### config.mk
export PLATFORM = ihp-sg13g2
export DESIGN_NAME = fp32_dot_accumulator
export DESIGN_NICKNAME = d
export VERILOG_FILES = /design/src/rtl/fp32_pkg.sv /design/src/rtl/fp_lzc.sv /design/src/rtl/fp32_dot_accumulator.sv
export SDC_FILE = /design/constraint.sdc
export NUM_CORES = 1
export LEC_CHECK = 0
export ABC_AREA = 1
export BUFFER_PORTS_ARGS = -buffer_cell sg13g2_buf_2
export CORE_AREA = 18 18 229 232
export DETAILED_ROUTE_END_ITERATION = 7
export DIE_AREA = 0 0 247 250
export GPL_TIMING_DRIVEN = 0
export PLACE_DENSITY = 0.82
export SLEW_MARGIN = 20
export SYNTH_ARGS = -nofsm -noshare
export SYNTH_HDL_FRONTEND = slang
export SYNTH_SLANG_ARGS = --single-unit
### constraint.sdc
create_clock -name clk -period 2.8 [get_ports clk]
set_input_delay 0.42 -clock clk [delete_from_list [all_inputs] [get_ports clk]]
set_output_delay 0.42 -clock clk [all_outputs]
set_load 0.02 [all_outputs]
### src/rtl/fp32_pkg.sv
// Shared FP32 field widths, constants, the accumulator state encoding and
// the unpack/pack helpers used by the dot-product accumulator.
package fp32_pkg;

   localparam int FP_EXP_W = 8;
   localparam int FP_MAN_W = 23;
   localparam int FP_BIAS  = 127;

   localparam logic [31:0] FP_POS_INF = 32'h7F80_0000;
   localparam logic [31:0] FP_ZERO    = 32'h0000_0000;

   typedef enum logic [2:0] {
      IDLE,
      ALIGN,
      ADD,
      NORM,
      DONE
   } state_t;

   // Sign, biased exponent and 24-bit mantissa with the hidden bit restored.
   typedef struct packed {
      logic                sign;
      logic [FP_EXP_W-1:0] exp;
      logic [FP_MAN_W:0]   man;
   } fp_unpacked_t;

   // A zero exponent field means zero or denormal; both are treated as zero.
   function automatic fp_unpacked_t fp_unpack(input logic [31:0] value);
      fp_unpacked_t u;
      u.sign = value[31];
      u.exp  = value[30:23];
      u.man  = (value[30:23] == '0) ? '0 : {1'b1, value[22:0]};
      return u;
   endfunction

   function automatic logic [31:0] fp_pack(input logic                sign,
                                           input logic [FP_EXP_W-1:0] exp,
                                           input logic [FP_MAN_W-1:0] frac);
      return {sign, exp, frac};
   endfunction

endpackage

### src/rtl/fp_lzc.sv
// Combinational 25-bit leading-zero counter used by the normalise step.
module fp_lzc (
   input  logic [24:0] value,
   output logic [4:0]  zeros
);

   // Scan upwards so the highest set bit is the one that determines the count.
   always_comb begin
      zeros = 5'd25;
      for (int i = 0; i < 25; i++) begin
         if (value[i]) begin
            zeros = 5'(24 - i);
         end
      end
   end

endmodule

### src/rtl/fp32_dot_accumulator.sv
// Accumulates VEC_LEN consecutive FP32 products into one single-precision sum
// using a multi-cycle align/add/normalise sequence with truncating rounding.
module fp32_dot_accumulator
   import fp32_pkg::*;
#(
   parameter int VEC_LEN = 4
) (
   input  logic        clk,
   input  logic        reset,
   input  logic        datain_valid,
   input  logic [31:0] datain,
   input  logic        datain_ovf,
   output logic        datain_ready,
   output logic [31:0] dataout,
   output logic        dataout_valid,
   output logic        overflow_flag
);

   localparam int              CNT_W    = $clog2(VEC_LEN);
   localparam logic [CNT_W-1:0] LAST_IDX = CNT_W'(VEC_LEN - 1);

   state_t state, state_next;

   logic [31:0]      acc;
   logic [CNT_W-1:0] count;
   logic             ovf_sticky;
   logic             last_elem;
   logic             accept;

   logic [31:0] op_data;
   logic        op_bad;

   fp_unpacked_t        acc_u, op_u;
   logic                acc_is_big;
   logic [FP_EXP_W-1:0] exp_diff;
   logic [FP_MAN_W:0]   small_raw;
   logic [FP_MAN_W:0]   small_shifted;

   logic [FP_EXP_W-1:0] al_exp;
   logic                al_sign_big, al_sign_small;
   logic [FP_MAN_W:0]   al_man_big, al_man_small;

   logic [24:0]         add_man;
   logic                add_sign;

   logic [FP_EXP_W-1:0] sum_exp;
   logic                sum_sign;
   logic [24:0]         sum_man;

   logic [4:0]          lz;
   logic signed [9:0]   norm_exp;
   logic [FP_MAN_W-1:0] norm_frac;
   logic [31:0]         norm_result;
   logic                norm_ovf;

   logic [31:0] acc_next;
   logic        sticky_next;

   assign last_elem = (count == LAST_IDX);
   assign accept    = datain_valid & datain_ready;
   assign acc_u     = fp_unpack(acc);
   assign op_u      = fp_unpack(op_data);

   // The trailing 1 caps the count at 24 so only the 24-bit mantissa is measured.
   fp_lzc u_lzc (
      .value ({sum_man[23:0], 1'b1}),
      .zeros (lz)
   );

   // State register.
   always_ff @(posedge clk or negedge reset) begin
      if (!reset) begin
         state <= IDLE;
      end else begin
         state <= state_next;
      end
   end

   // Next-state logic; the block only takes a product while sitting in IDLE.
   always_comb begin
      state_next   = state;
      datain_ready = 1'b0;
      case (state)
         IDLE: begin
            datain_ready = 1'b1;
            if (datain_valid) begin
               state_next = ALIGN;
            end
         end
         ALIGN:   state_next = ADD;
         ADD:     state_next = NORM;
         NORM:    state_next = last_elem ? DONE : IDLE;
         DONE:    state_next = IDLE;
         default: state_next = IDLE;
      endcase
   end

   // Align: the larger exponent wins and the other mantissa is truncated right.
   always_comb begin
      acc_is_big    = (acc_u.exp >= op_u.exp);
      exp_diff      = acc_is_big ? (acc_u.exp - op_u.exp) : (op_u.exp - acc_u.exp);
      small_raw     = acc_is_big ? op_u.man : acc_u.man;
      small_shifted = (exp_diff >= 8'd25) ? '0 : (small_raw >> exp_diff);
   end

   // Add: same signs add; otherwise the larger magnitude minus the smaller.
   always_comb begin
      add_man  = '0;
      add_sign = al_sign_big;
      if (al_sign_big == al_sign_small) begin
         add_man = {1'b0, al_man_big} + {1'b0, al_man_small};
      end else if (al_man_big >= al_man_small) begin
         add_man = {1'b0, al_man_big - al_man_small};
      end else begin
         add_man  = {1'b0, al_man_small - al_man_big};
         add_sign = al_sign_small;
      end
   end

   // Normalise the sum, flushing underflow to signed zero and overflow to infinity.
   always_comb begin
      norm_exp    = '0;
      norm_frac   = '0;
      norm_result = FP_ZERO;
      norm_ovf    = 1'b0;
      if (sum_man != '0) begin
         if (sum_man[24]) begin
            norm_exp  = $signed({2'b00, sum_exp}) + 10'sd1;
            norm_frac = sum_man[23:1];
         end else begin
            norm_exp  = $signed({2'b00, sum_exp}) - $signed({5'd0, lz});
            norm_frac = sum_man[22:0] << lz;
         end
         if (norm_exp <= 10'sd0) begin
            norm_result = fp_pack(sum_sign, '0, '0);
         end else if (norm_exp >= 10'sd255) begin
            norm_result = FP_POS_INF | {sum_sign, 31'd0};
            norm_ovf    = 1'b1;
         end else begin
            norm_result = fp_pack(sum_sign, norm_exp[7:0], norm_frac);
         end
      end
   end

   // Once a vector has overflowed its accumulator stays at the first infinity seen.
   always_comb begin
      acc_next    = norm_result;
      sticky_next = ovf_sticky;
      if (ovf_sticky) begin
         acc_next = acc;
      end else if (op_bad) begin
         acc_next    = FP_POS_INF | {op_data[31], 31'd0};
         sticky_next = 1'b1;
      end else if (norm_ovf) begin
         sticky_next = 1'b1;
      end
   end

   // Operand capture and the align/add pipeline registers.
   always_ff @(posedge clk or negedge reset) begin
      if (!reset) begin
         op_data       <= '0;
         op_bad        <= 1'b0;
         al_exp        <= '0;
         al_sign_big   <= 1'b0;
         al_sign_small <= 1'b0;
         al_man_big    <= '0;
         al_man_small  <= '0;
         sum_exp       <= '0;
         sum_sign      <= 1'b0;
         sum_man       <= '0;
      end else begin
         if (accept) begin
            op_data <= datain;
            op_bad  <= datain_ovf | (datain[30:23] == {FP_EXP_W{1'b1}});
         end
         if (state == ALIGN) begin
            al_exp        <= acc_is_big ? acc_u.exp : op_u.exp;
            al_sign_big   <= acc_is_big ? acc_u.sign : op_u.sign;
            al_sign_small <= acc_is_big ? op_u.sign : acc_u.sign;
            al_man_big    <= acc_is_big ? acc_u.man : op_u.man;
            al_man_small  <= small_shifted;
         end
         if (state == ADD) begin
            sum_exp  <= al_exp;
            sum_sign <= add_sign;
            sum_man  <= add_man;
         end
      end
   end

   // Accumulator, element counter and overflow sticky; cleared when leaving DONE.
   always_ff @(posedge clk or negedge reset) begin
      if (!reset) begin
         acc        <= FP_ZERO;
         count      <= '0;
         ovf_sticky <= 1'b0;
      end else if (state == NORM) begin
         acc        <= acc_next;
         ovf_sticky <= sticky_next;
         if (!last_elem) begin
            count <= count + 1'b1;
         end
      end else if (state == DONE) begin
         acc        <= FP_ZERO;
         count      <= '0;
         ovf_sticky <= 1'b0;
      end
   end

   // Result registers: loaded as the last element finishes, held until the next result.
   always_ff @(posedge clk or negedge reset) begin
      if (!reset) begin
         dataout       <= FP_ZERO;
         overflow_flag <= 1'b0;
         dataout_valid <= 1'b0;
      end else begin
         dataout_valid <= 1'b0;
         if (state == NORM && last_elem) begin
            dataout       <= acc_next;
            overflow_flag <= sticky_next;
            dataout_valid <= 1'b1;
         end
      end
   end

endmodule

* After elaboration in Yosys (flattened, before gate mapping)
Cells that the tools add are included.
Word-level totals: output and inout bits 35, register bits after elaboration 197, bits of input ports 36, logic and storage cells 113
Operators by class: reductions and logical operators 7, $add $sub $neg 8, bitwise logic cells 2, shift-type cells 2, $lt $le $gt $ge 5, mux-type cells 63, equality and inequality tests 9
Operator list (count):
- $mux W32 | 5
- $mux W24 | 6
- $mux W5 | 16
- $mux W31 | 2
- $sub A24 B24 Y24 | 2
- $mux W4 | 8
- $add A24 B24 Y25 | 1
- $mux W25 | 1
- $reduce_bool A25 Y1 | 1
- $ge A24 B24 Y1 | 1
- $shr A24 B8 Y24 | 1
- $mux W23 | 1
- $shl A23 B5 Y23 | 1
- $mux W10 | 2
- $logic_not A8 Y1 | 2
- $mux W8 | 2
- $sub A8 B8 Y8 | 2
- $mux W1 | 14
- $pmux W3 S4 | 1
- $ge A10 B9 Y1 const B | 1
- $le A10 B1 Y1 const B | 1
- $add A8 B1 Y9 const B | 1
- $sub A8 B5 Y9 | 1
- $eq A8 B8 Y1 const B | 1
- other kinds (17) | 22

* Logic depth before layout (Yosys ltp)
Gate-level depths: netlist (run 1).
word-level depth 35, gate-level depth with buffers 44, mapped depth without buffers 44

* Modules after synthesis
From an unflattened synthesis (run 1), not the netlist that was laid out.
Second synthesis, totals: cell total of the unflattened synthesis 2317, area total of the unflattened synthesis 28201.9 um^2
Modules (own cells, without submodules):
- fp32_dot_accumulator | area each 27555.9 um^2, cells each 2241, times used 1
- fp_lzc | area each 645.9 um^2, cells each 76, times used 1

* Worst setup path after synthesis (run 1)
No wires, ideal clock.
path kind register to register, start register sum_man[1], end register acc[0], slack 0.380 ns, arrival 2.303 ns, stages on the path, launching flop included 35, setup time 0.117 ns, data required time 2.683 ns, path through dfrbpq_1 buf_8 o21ai_1 a21oi_1 o21ai_1 a21oi_1 o21ai_1 a21oi_1 o21ai_1 a21oi_1 o21ai_1 a21oi_1 nand2b_2 nand2_2 buf_8 nand2_2 nand2_2 nand2_2 nand2b_2 nand2_2 nand2_2 nand2_2 nand2_2 nand2_2 nand2_2 nand2b_2 inv_4 nor2_2 a21oi_2 buf_8 nand2_2 buf_8 o21ai_1 nand2_1 nand2_1
Between the ends: cells in the longest elaborated chain, start to end 33, elaborated cells on any way between the ends 37, those cells by class add/sub (1); order compare (2); shift (1); mux (32); reduce/logical (1)
RTL lines:
- start, declared | RTL line fp32_dot_accumulator.sv:48 | logic [24:0] sum_man;
- start signal, assigned | RTL line fp32_dot_accumulator.sv:187 | sum_man <= add_man;
- $mux W4 (7 in a row) | RTL line fp_lzc.sv:11 | if (value[i]) begin
- $mux W5 (16 in a row) | RTL line fp_lzc.sv:11
- $sub A8 B5 Y9 | RTL line fp32_dot_accumulator.sv:131 | norm_exp = $signed({2'b00, sum_exp}) - $signed({5'd0, lz});
- $mux W10 | RTL line fp32_dot_accumulator.sv:127 | if (sum_man[24]) begin
- $mux W10 | RTL line fp32_dot_accumulator.sv:126 | if (sum_man != '0) begin
- $ge A10 B9 Y1 | RTL line fp32_dot_accumulator.sv:136 | end else if (norm_exp >= 10'sd255) begin
- $mux W31 | RTL line fp32_dot_accumulator.sv:136
- $mux W31 | RTL line fp32_dot_accumulator.sv:134 | if (norm_exp <= 10'sd0) begin
- $mux W32 (*) | RTL line fp32_dot_accumulator.sv:126
- $mux W32 (*) | RTL line fp32_dot_accumulator.sv:151 | end else if (op_bad) begin
- $mux W32 (*) | RTL line fp32_dot_accumulator.sv:149 | if (ovf_sticky) begin
- $mux W32 (*) | RTL line fp32_dot_accumulator.sv:198 | end else if (state == NORM) begin
- end signal, assigned | RTL line fp32_dot_accumulator.sv:199 | acc <= acc_next;
- end, declared | RTL line fp32_dot_accumulator.sv:24 | logic [31:0] acc;
Every way passes the cells marked *; elsewhere a longest branch is shown, timed or not. The select of a mux whose other input is x is not followed. A chain may end at the register's enable or synchronous reset.

* Worst setup path in the final report (run 1)
start register al_man_big[3], end register sum_man[12]
Between the ends: cells in the longest elaborated chain, start to end 3, elaborated cells on any way between the ends 6, those cells by class add/sub (3); order compare (1); mux (2)
RTL lines:
- start, declared | RTL line fp32_dot_accumulator.sv:41 | logic [FP_MAN_W:0] al_man_big, al_man_small;
- start signal, assigned | RTL line fp32_dot_accumulator.sv:181 | al_man_big <= acc_is_big ? acc_u.man : op_u.man;
- $sub A24 B24 Y24, or another cell as far along | RTL line fp32_dot_accumulator.sv:115 | add_man = {1'b0, al_man_small - al_man_big};
- $mux W24 | RTL line fp32_dot_accumulator.sv:112 | end else if (al_man_big >= al_man_small) begin
- $mux W25 (*) | RTL line fp32_dot_accumulator.sv:110 | if (al_sign_big == al_sign_small) begin
Every way passes the cells marked *; elsewhere a longest branch is shown, timed or not.

==> results of run 1 <==
cell families after synthesis:
group           Yosys count  synth area share
compound gates          569             0.195
mux                      47            0.0308
simple gates           1024             0.294
flops                   197             0.349
buf+inv                 454             0.115
xor+xnor                 31            0.0163
layer usage:
| metal | vias up | GRT usage | share of wire | wire, µm |
|---|---|---|---|---|
| Metal4 | 159 | 0.0487 | 0.17 | 14800 |
| Metal5 | - | 0.00167 | 0.011 | 930 |
| Metal2 | 8721 | 0.398 | 0.41 | 34800 |
| Metal1 | 8691 | - | - | - |
| Metal3 | 1995 | 0.250 | 0.41 | 34500 |
how the worst max path moves through the flow:
stage,startpoint,end,slack (ps)
after floorplan,sum_man[1]$_DFFE_PN0P_,acc[0]$_DFFE_PN0P_,380
after global placement,reset,dataout[9]$_DFFE_PN0P_,-210
after detailed placement,al_man_big[3]$_DFFE_PN0P_,sum_man[1]$_DFFE_PN0P_,-760
after CTS,sum_man[0]$_DFFE_PN0P_,dataout[0]$_DFFE_PN0P_,-110
after global routing,al_man_big[5]$_DFFE_PN0P_,sum_man[12]$_DFFE_PN0P_,-450
final,al_man_big[3]$_DFFE_PN0P_,sum_man[12]$_DFFE_PN0P_,-340
critical path: cells and delay by family (launching register included):
| family | cells | cell delay (ps) |
|---|---|---|
| flip-flops | 1 | 230 |
| AND/OR/NAND/NOR | 10 | 840 |
| AO/OA/AOI/OAI | 11 | 1180 |
| buffers and inverters | 8 | 580 |
| XOR/XNOR | 1 | 170 |
cell type report:
| class | instances | area [µm²] | area share |
|---|---|---|---|
| multi-input cells | 1671 | 15300 | 0.445 |
| inverters | 290 | 1680 | 0.0487 |
| clock buffers | 49 | 1500 | 0.0436 |
| flip-flops and latches | 197 | 9690 | 0.281 |
| repair buffers | 495 | 4620 | 0.134 |
| clock inverters | 5 | 27.2 | 0.000788 |
| plain buffers | 154 | 1660 | 0.0481 |
timing repair:
action / 4_1_cts / 5_1_grt
cloned: 0 / 0
setup buffers: 264 / 115
setup endpoints to repair: 122 / 124
pin swaps: 96 / 120
gates resized for setup: 157 / 165
cells in the mapped netlist, types with 13 or more instances:
library cell,instances
nand2_1,526
o21ai_1,294
inv_1,275
nor2_1,226
a21oi_1,202
dfrbpq_1,197
buf_1,116
nand3_1,103
nand2_2,54
mux2_1,47
a22oi_1,43
nand2b_1,31
xnor2_1,27
buf_2,20
nor2b_1,19
buf_8,15
buf_4,13
inv_2,13
nor3_1,13
flip-flops by register name, summed over array words and instances, names as in the netlist, 2 cells and up:
name	cells
al_exp	8
state	3
al_man_big	24
dataout	32
sum_man	25
al_man_small	24
sum_exp	8
count	2
op_data	32
acc	32
per-stage QoR:
step	hold slack (ps)	setup TNS [ps]	setup slack [ps]
after global placement	280	-30800	-213
after global routing	195	-37940	-446
after floorplan	268	0	380
after detailed placement	283	-33160	-760
final	221	-22840	-336
after CTS	194	-3240	-112
==> out/metrics.csv, run 1 <==
stage;metric;value;unit
cells_and_area;fraction of layout cells with a size suffix above 1;0.171;
setup_path;worst path arrival time;3390;ps
setup_path;slowest cell delay on critical path;230;ps
cells_and_area;most frequent cells in the layout;471 x nand2_1, 470 x buf_1, 294 x o21ai_1;
global_routing;initial antenna violation count;0;
timing;Max Freq;319;MHz
synthesis;post-synthesis register bit count;197;
cells_and_area;non-filler cells, final;2861;
route;DR WL/cell;29.7;µm
route;Routed WL;85000;µm
worst_hold_path;WHS Path Cells;3;
clock_network;Root Buffer;buf_8;
setup_path;critical-path maximum fanout;7;
setup_path;Top cell by count, worst path;o21ai_1;
worst_hold_path;min-delay src;datain[0];
synthesis;largest area contributor in the netlist;dfrbpq_1;
synthesis;Ys Warns;1;
route;Final ANT Viol Nets;0;
placement;dpl cell area;0.0293;mm²
clock_network;number of buffers created by CTS;49;
setup_path;r2r worst-path depth;30;
die;I/O pin cnt;71;
cells_and_area;Fill cells;1807;
setup_path;crit path launch type;flop;
global_routing;gr usage total;0.169;
synthesis;Synth cell types;31;
run;number of max-cap violations;0;
route;Avg Vias per Cell;6.84;
placement;hpwl dp;58600;µm
worst_hold_path;Hold Path Class;primary input to flop;
route;Initial DRC Count;2295;
timing;final worst path period share;1.12;
timing;Max Clock Skew;8.64;ps
timing;Final Hold Viols;0;
clock_network;CTS sink count;197;
setup_path;FF-to-FF Start;al_man_big[3]$_DFFE_PN0P_;
die;tap cells;0;
global_routing;largest net degree at the start of global routing;17;
clock_network;Hold Buf Count CTS;0;
cells_and_area;share of the core filled with cells;0.774;
setup_path;Critical Path RT;3050;ps
setup_path;slowest CP cell;dfrbpq_2;
timing;final setup margin;-336;ps
route;drc violations;0;
route;total number of vias;19600;
cells_and_area;commonest non-fill, non-tap cell in the layout;nand2_1;
placement;IO buf count;70;
die;Die X;247;µm
clock_network;CTS tree;done;
synthesis;cell count after synthesis;2322;
die;Die Span Y;250;µm
placement;routability cong.;0.570;
timing;max-fanout violation count;1;
setup_path;r2r setup slk;-340;ps
placement;DP Cell Count;2534;
synthesis;synthesized area;0.0277;mm²
die;die area;0.0618;mm²
synthesis;Seq/Total Area, Yosys;0.349;
global_routing;first-pass GRT wire length;122000;µm
timing;RSZ-0062 raised after global routing;true;
setup_path;Worst Setup End Kind;flop;
timing;Slew headroom;0.842;
die;Initial Util;0.620;
timing;Slew Viols, Final;0;
cells_and_area;fin area;0.0345;mm²
synthesis;ys flop type;dfrbpq_1;
setup_path;CP Class;flop to flop;
cells_and_area;Area growth syn-to-layout;24.8;%
cells_and_area;final net count;2894;
outcome;outcome;finished, violations left;
synthesis;Syn Area/Cell;11.9;µm²
synthesis;Synth area leaders;dfrbpq_1 35%, nand2_1 14%, o21ai_1 9.6%;
clock_network;CTS H-tree depth;5;
setup_path;R2R Path End;sum_man[12]$_DFFE_PN0P_;
outcome;failing checks;fanout limit, setup timing;
timing;Slew @ Worst Pin;395;ps
timing;final setup violation count;107;
worst_hold_path;Hold Crit Endpoint;op_data[0]$_DFFE_PN0P_;
die;site row count;56;
global_routing;GRT overflow;0;
global_routing;number of global-route vias before repair;17700;
route;Pre-Repair DR Iteration Count;5;
clock_network;deepest clock path buffer count;3;
clock_network;Worst-Skew Late Latency;380;ps
timing;min Tclk post-route;3140;ps
clock_network;Clk pin slew, worst setup/hold paths;40;ps
synthesis;Mapped Nets;2358;
cells_and_area;Ant. Diodes;0;
synthesis;Synth top area share;0.349;
die;core box area;0.0446;mm²
Power of run 1 is not shown: default switching activity piles up to over one toggle a cycle in this logic, so the estimate is an artifact.
==> run 2: changes to the inputs <==
--- a/config.mk
+++ b/config.mk
@@ -7,11 +7,11 @@
 export LEC_CHECK = 0
 export ABC_AREA = 1
 export BUFFER_PORTS_ARGS = -buffer_cell sg13g2_buf_2
-export CORE_AREA = 18 18 229 232
+export CORE_AREA = 18 18 221 224
 export DETAILED_ROUTE_END_ITERATION = 7
-export DIE_AREA = 0 0 247 250
+export DIE_AREA = 0 0 239 242
 export GPL_TIMING_DRIVEN = 0
-export PLACE_DENSITY = 0.82
+export PLACE_DENSITY = 0.88
 export SLEW_MARGIN = 20
 export SYNTH_ARGS = -nofsm -noshare
 export SYNTH_HDL_FRONTEND = slang
==> constraint.sdc (replaced) <==
create_clock -name clk -period 4.05 [get_ports clk]
set_input_delay 0.6075 -clock clk [delete_from_list [all_inputs] [get_ports clk]]
set_output_delay 0.6075 -clock clk [all_outputs]
set_load 0.02 [all_outputs]
==> out/metrics.csv, run 2 (synthesis results as in run 1) <==
stage;metric;value;unit;change
outcome;outcome;finished, violations left;;
outcome;failing checks;fanout limit;;
timing;final setup violation count;0;;-100%
timing;Slew headroom;0.863;;+0.0204
run;number of max-cap violations;0;;unchanged
die;Die X;239;µm;-3.2%
cells_and_area;Ant. Diodes;0;;unchanged
setup_path;slowest cell delay on critical path;210;ps;-20 ps
setup_path;critical-path maximum fanout;8;;+1
route;Initial DRC Count;1768;;-23%
global_routing;initial antenna violation count;0;;unchanged
route;Avg Vias per Cell;6.71;;-1.8%
global_routing;number of global-route vias before repair;16300;;-7.7%
setup_path;worst path arrival time;3950;ps;+560 ps
setup_path;CP Class;flop to flop;;
clock_network;Worst-Skew Late Latency;380;ps;about the same
cells_and_area;non-filler cells, final;2588;;-9.5%
cells_and_area;commonest non-fill, non-tap cell in the layout;nand2_1;;
placement;hpwl dp;57900;µm;-1.3%
setup_path;slowest CP cell;mux2_1;;
cells_and_area;Area growth syn-to-layout;11.6;%;
route;Metal4 routed WL;9640;µm;-35%
placement;routability cong.;0.588;;+3.2%
placement;IO buf count;70;;unchanged
clock_network;Hold Buf Count CTS;0;;unchanged
setup_path;crit path launch type;flop;;
clock_network;post-CTS sizing;0;;-100%
die;site row count;54;;-3.6%
cells_and_area;Fill cells;1922;;+6.4%
placement;dpl cell area;0.0293;mm²;about the same
cells_and_area;fraction of layout cells with a size suffix above 1;0.102;;-0.0693
cells_and_area;biggest regs;acc: 32 flops, dataout: 32 flops, op_data: 32 flops;;
clock_network;number of buffers created by CTS;49;;unchanged
route;WL Metal3;30800;µm;-11%
global_routing;first-pass GRT wire length;111000;µm;-9.2%
route;Pre-Repair DR Iteration Count;7;;+2
placement;DP Cell Count;2532;;-0.079%
die;die area;0.0578;mm²;-6.3%
route;Final ANT Viol Nets;0;;unchanged
timing;TNS Setup;0;ps;+22840 ps
clock_network;deepest clock path buffer count;3;;unchanged
timing;Max Freq;270;MHz;-15%
die;tap cells;0;;unchanged
clock_network;Clk pin slew, worst setup/hold paths;30;ps;about the same
route;wire length on Metal2;31200;µm;-10%
timing;Max Clock Skew;14.7;ps;+6.03 ps
global_routing;largest net degree at the start of global routing;17;;unchanged
timing;final worst path period share;0.916;;-0.204
timing;min Tclk post-route;3710;ps;+574 ps
route;DR WL/cell;28.0;µm;-6.0%
global_routing;gr usage total;0.163;;-0.00594
cells_and_area;fin area;0.0309;mm²;-11%
setup_path;Critical Path RT;4290;ps;+1240 ps
route;total number of vias;17400;;-11%
die;I/O pin cnt;71;;unchanged
timing;RSZ-0062 raised after global routing;false;;
timing;Slew Viols, Final;0;;unchanged
setup_path;Top cell by count, worst path;o21ai_1;;
clock_network;CTS tree;done;;
clock_network;Root Buffer;buf_8;;
timing;max-fanout violation count;1;;unchanged
clock_network;Post-CTS Setup Bufs;0;;-100%
route;Routed WL;72300;µm;-15%
cells_and_area;most frequent cells in the layout;526 x nand2_1, 294 x o21ai_1, 280 x inv_1;;
clock_network;CTS sink count;197;;unchanged
timing;Slew @ Worst Pin;344;ps;-51.1 ps
die;Initial Util;0.669;;+0.0489
global_routing;GRT overflow;0;;unchanged
route;drc violations;0;;unchanged
timing;Final Hold Viols;0;;unchanged
setup_path;Worst Setup End Kind;flop;;
die;Die Span Y;242;µm;-3.2%
clock_network;CTS H-tree depth;5;;unchanged
die;core box area;0.0413;mm²;-7.3%
worst_hold_path;Hold Path Class;flop to flop;;
cells_and_area;final net count;2621;;-9.4%
==> run 2: cell types whose count changed in the layout (fill, tap and decap cells not counted), moves of 27 or more <==
cell	before	now
buf_1	470	258
nand2_1	471	526
nand2_2	109	54
a21oi_1	165	202
a21oi_2	47	10
nor2_1	199	226
nor2_2	38	11
==> run 2: area by class of cell <==
cell class | count | area [µm²] | area share
buffer | 164 | 1570 | 0.0508
clock buffer | 49 | 1500 | 0.0488
clock inverter | 5 | 27.2 | 0.000882
inverter | 290 | 1610 | 0.0523
multi-input combinational | 1671 | 14800 | 0.481
sequential | 197 | 9650 | 0.313
timing repair buffer | 212 | 1670 | 0.0540
==> run 2: per-layer routing <==
metal / vias up / GRT usage / share of wire
Metal5: - / 0 / 0.0095
Metal3: 1335 / 0.250 / 0.43
Metal1: 8158 / - / -
Metal2: 7792 / 0.395 / 0.43
Metal4: 91 / 0.0268 / 0.13
==> run 2: path summary, 6_finish.rpt <==
check	end	start	cells past startpoint	slack (ps)
setup / recovery	al_man_small[6]$_DFFE_PN0P_	acc[26]$_DFFE_PN0P_	30	340
hold / removal	dataout[15]$_DFFE_PN0P_	dataout[15]$_DFFE_PN0P_	2	290
setup reg to reg	al_man_small[6]$_DFFE_PN0P_	acc[26]$_DFFE_PN0P_	30	340
hold reg to reg	dataout[15]$_DFFE_PN0P_	dataout[15]$_DFFE_PN0P_	2	290
max in group asynchronous	al_man_big[14]$_DFFE_PN0P_	reset	6	2190
min in group asynchronous	acc[28]$_DFFE_PN0P_	reset	3	870
==> run 2: worst max-delay path, delay by kind of cell (launching register included) <==
family	cells	cell delay, ps
simple gates	7	550
flops	1	180
buf+inv	14	1630
mux	2	360
compound gates	6	750
xor+xnor	1	100
==> run 2: per-stage QoR <==
stage | worst slack (ps) | util | hold slack, ps
3_3_place_gp | 839 | 0.684 | 280
5_1_grt | 127 | 0.746 | 304
2_1_floorplan | 1630 | - | 268
6_report | 339 | 0.746 | 293
3_5_place_dp | 579 | 0.709 | 283
4_1_cts | 493 | 0.746 | 293
Power of run 2 is left out for the same reason.
==> run 3: changes to the inputs <==
--- a/config.mk
+++ b/config.mk
@@ -7,11 +7,11 @@
 export LEC_CHECK = 0
 export ABC_AREA = 1
 export BUFFER_PORTS_ARGS = -buffer_cell sg13g2_buf_2
-export CORE_AREA = 18 18 221 224
+export CORE_AREA = 18 18 229 232
 export DETAILED_ROUTE_END_ITERATION = 7
-export DIE_AREA = 0 0 239 242
+export DIE_AREA = 0 0 247 250
 export GPL_TIMING_DRIVEN = 0
-export PLACE_DENSITY = 0.88
+export PLACE_DENSITY = 0.82
 export SLEW_MARGIN = 20
 export SYNTH_ARGS = -nofsm -noshare
 export SYNTH_HDL_FRONTEND = slang
==> constraint.sdc (replaced) <==
create_clock -name clk -period 4.1 [get_ports clk]
set_input_delay 0.615 -clock clk [delete_from_list [all_inputs] [get_ports clk]]
set_output_delay 0.615 -clock clk [all_outputs]
set_load 0.02 [all_outputs]
==> out/metrics.csv, run 3 (synthesis results as in run 1) <==
stage;metric;value;unit;change
setup_path;r2r worst-path depth;28;;-6.7%
clock_network;deepest clock path buffer count;3;;unchanged
route;Pre-Repair DR Iteration Count;5;;-2
setup_path;Critical Path RT;4340;ps;+50 ps
clock_network;CTS H-tree depth;5;;unchanged
route;Metal4 routed WL;7720;µm;-20%
setup_path;worst path arrival time;3900;ps;-50 ps
cells_and_area;final net count;2623;;+0.076%
timing;Final Hold Viols;0;;unchanged
clock_network;CTS tree;done;;
cells_and_area;biggest regs;acc: 32 flops, dataout: 32 flops, op_data: 32 flops;;
timing;Slew @ Worst Pin;393;ps;+48.9 ps
global_routing;number of global-route vias before repair;16100;;-1.6%
global_routing;largest net degree at the start of global routing;17;;unchanged
clock_network;post-CTS sizing;0;;unchanged
route;Final ANT Viol Nets;0;;unchanged
die;core box area;0.0446;mm²;+7.9%
timing;final worst path period share;0.893;;-0.0233
die;die area;0.0618;mm²;+6.8%
clock_network;Hold Buf Count CTS;0;;unchanged
timing;min Tclk post-route;3660;ps;-49.5 ps
placement;IO buf count;70;;unchanged
setup_path;critical-path maximum fanout;8;;unchanged
clock_network;Root Buffer;buf_8;;
cells_and_area;share of the core filled with cells;0.692;;-0.0542
die;tap cells;0;;unchanged
clock_network;CTS sink count;197;;unchanged
setup_path;R2R Path End;sum_man[1]$_DFFE_PN0P_;;
timing;final setup violation count;0;;unchanged
setup_path;r2r setup slk;440;ps;+100 ps
run;number of max-cap violations;0;;unchanged
die;Initial Util;0.620;;-0.0489
placement;hpwl dp;58600;µm;+1.3%
timing;Max Clock Skew;10.6;ps;-4.08 ps
cells_and_area;commonest non-fill, non-tap cell in the layout;nand2_1;;
route;Avg Vias per Cell;6.57;;-2.2%
setup_path;CP Class;flop to flop;;
clock_network;Worst-Skew Late Latency;380;ps;about the same
timing;max-fanout violation count;1;;unchanged
global_routing;initial antenna violation count;0;;unchanged
clock_network;number of buffers created by CTS;49;;unchanged
cells_and_area;Fill cells;2308;;+20%
global_routing;gr usage total;0.150;;-0.0124
setup_path;FF-to-FF Start;al_man_big[3]$_DFFE_PN0P_;;
die;site row count;56;;+3.7%
setup_path;Critical Path Sink;sum_man[1]$_DFFE_PN0P_;;
timing;TNS Setup;0;ps;unchanged
clock_network;Clk pin slew, worst setup/hold paths;30;ps;about the same
setup_path;Worst Setup End Kind;flop;;
setup_path;Top cell by count, worst path;nand3_1;;
die;I/O pin cnt;71;;unchanged
cells_and_area;most frequent cells in the layout;526 x nand2_1, 294 x o21ai_1, 280 x inv_1;;
die;Die X;247;µm;+3.3%
setup_path;slowest cell delay on critical path;260;ps;+50 ps
global_routing;first-pass GRT wire length;109000;µm;-1.6%
global_routing;GRT overflow;0;;unchanged
route;drc violations;0;;unchanged
setup_path;slowest CP cell;dfrbpq_1;;
setup_path;CP startpoint;al_man_big[3]$_DFFE_PN0P_;;
route;total number of vias;17000;;-2.1%
route;wire length on Metal2;31600;µm;+1.3%
cells_and_area;Area growth syn-to-layout;11.6;%;about the same
route;WL Metal3;31600;µm;+2.4%
timing;Slew headroom;0.843;;-0.0195
timing;RSZ-0062 raised after global routing;false;;
outcome;failing checks;fanout limit;;
timing;Max Freq;273;MHz;+1.4%
route;Initial DRC Count;1553;;-12%
cells_and_area;fraction of layout cells with a size suffix above 1;0.102;;about the same
die;Die Span Y;250;µm;+3.3%
outcome;outcome;finished, violations left;;
timing;Slew Viols, Final;0;;unchanged
worst_hold_path;Hold Path Class;flop to flop;;
route;Routed WL;71400;µm;-1.3%
route;DR WL/cell;27.6;µm;-1.4%
clock_network;Post-CTS Setup Bufs;0;;unchanged
cells_and_area;Ant. Diodes;0;;unchanged
placement;routability cong.;0.570;;-3.1%
setup_path;crit path launch type;flop;;
-- run 3: cell count changes in the layout (fill, tap and decap cells not counted), sizes merged --
cell | before | now
buf | 425 | 427
-- run 3: how the worst min path moves through the flow --
| stage | cells after the start | endpoint | slack, ps | startpoint |
|---|---|---|---|---|
| detailed placement | 2 | dataout[23]$_DFFE_PN0P_ | 280 | dataout[23]$_DFFE_PN0P_ |
| finish | 2 | dataout[17]$_DFFE_PN0P_ | 290 | dataout[17]$_DFFE_PN0P_ |
| global placement | 2 | overflow_flag$_DFFE_PN0P_ | 280 | overflow_flag$_DFFE_PN0P_ |
| floorplan | 2 | sum_exp[4]$_DFFE_PN0P_ | 270 | sum_exp[4]$_DFFE_PN0P_ |
| CTS | 2 | op_data[0]$_DFFE_PN0P_ | 290 | op_data[0]$_DFFE_PN0P_ |
| global route | 2 | dataout[5]$_DFFE_PN0P_ | 310 | dataout[5]$_DFFE_PN0P_ |
-- run 3: stage by stage --
step                      cells  hold WS [ps]  worst slack (ps)  instance area, µm²
after CTS                  2588           294               524               30900
after global routing       2590           307               191               30900
final                      2590           293               439               30900
after detailed placement   2534           283               540               29300
after floorplan            2322           268              1680               27700
after global placement     2392           280               892               28300
-- run 3: worst max-delay path, delay by kind of cell (launching register included) --
kind / cells / cell delay (ps)
buffers and inverters: 9 / 1230
DFF: 1 / 260
AOI/OAI and AO/OA: 9 / 1050
xor gates and xnor gates: 1 / 190
and+or+nand+nor: 9 / 770
-- run 3: routing by layer --
layer | vias to the layer above | part of all wire | track usage
Metal3 | 1045 | 0.44 | 0.236
Metal1 | 8149 | - | -
Metal5 | - | 0.0067 | 0.00150
Metal2 | 7757 | 0.44 | 0.360
Metal4 | 53 | 0.11 | 0.0216
-- run 3: cell type report --
cell class / instances / area [µm²] / area share
inverter: 290 / 1610 / 0.0523
multi-input combinational: 1671 / 14800 / 0.480
sequential: 197 / 9650 / 0.313
clock inverter: 5 / 27.2 / 0.000882
clock buffer: 49 / 1500 / 0.0487
timing repair buffer: 214 / 1680 / 0.0544
buffer: 164 / 1570 / 0.0507
Power of run 3 is left out for the same reason.
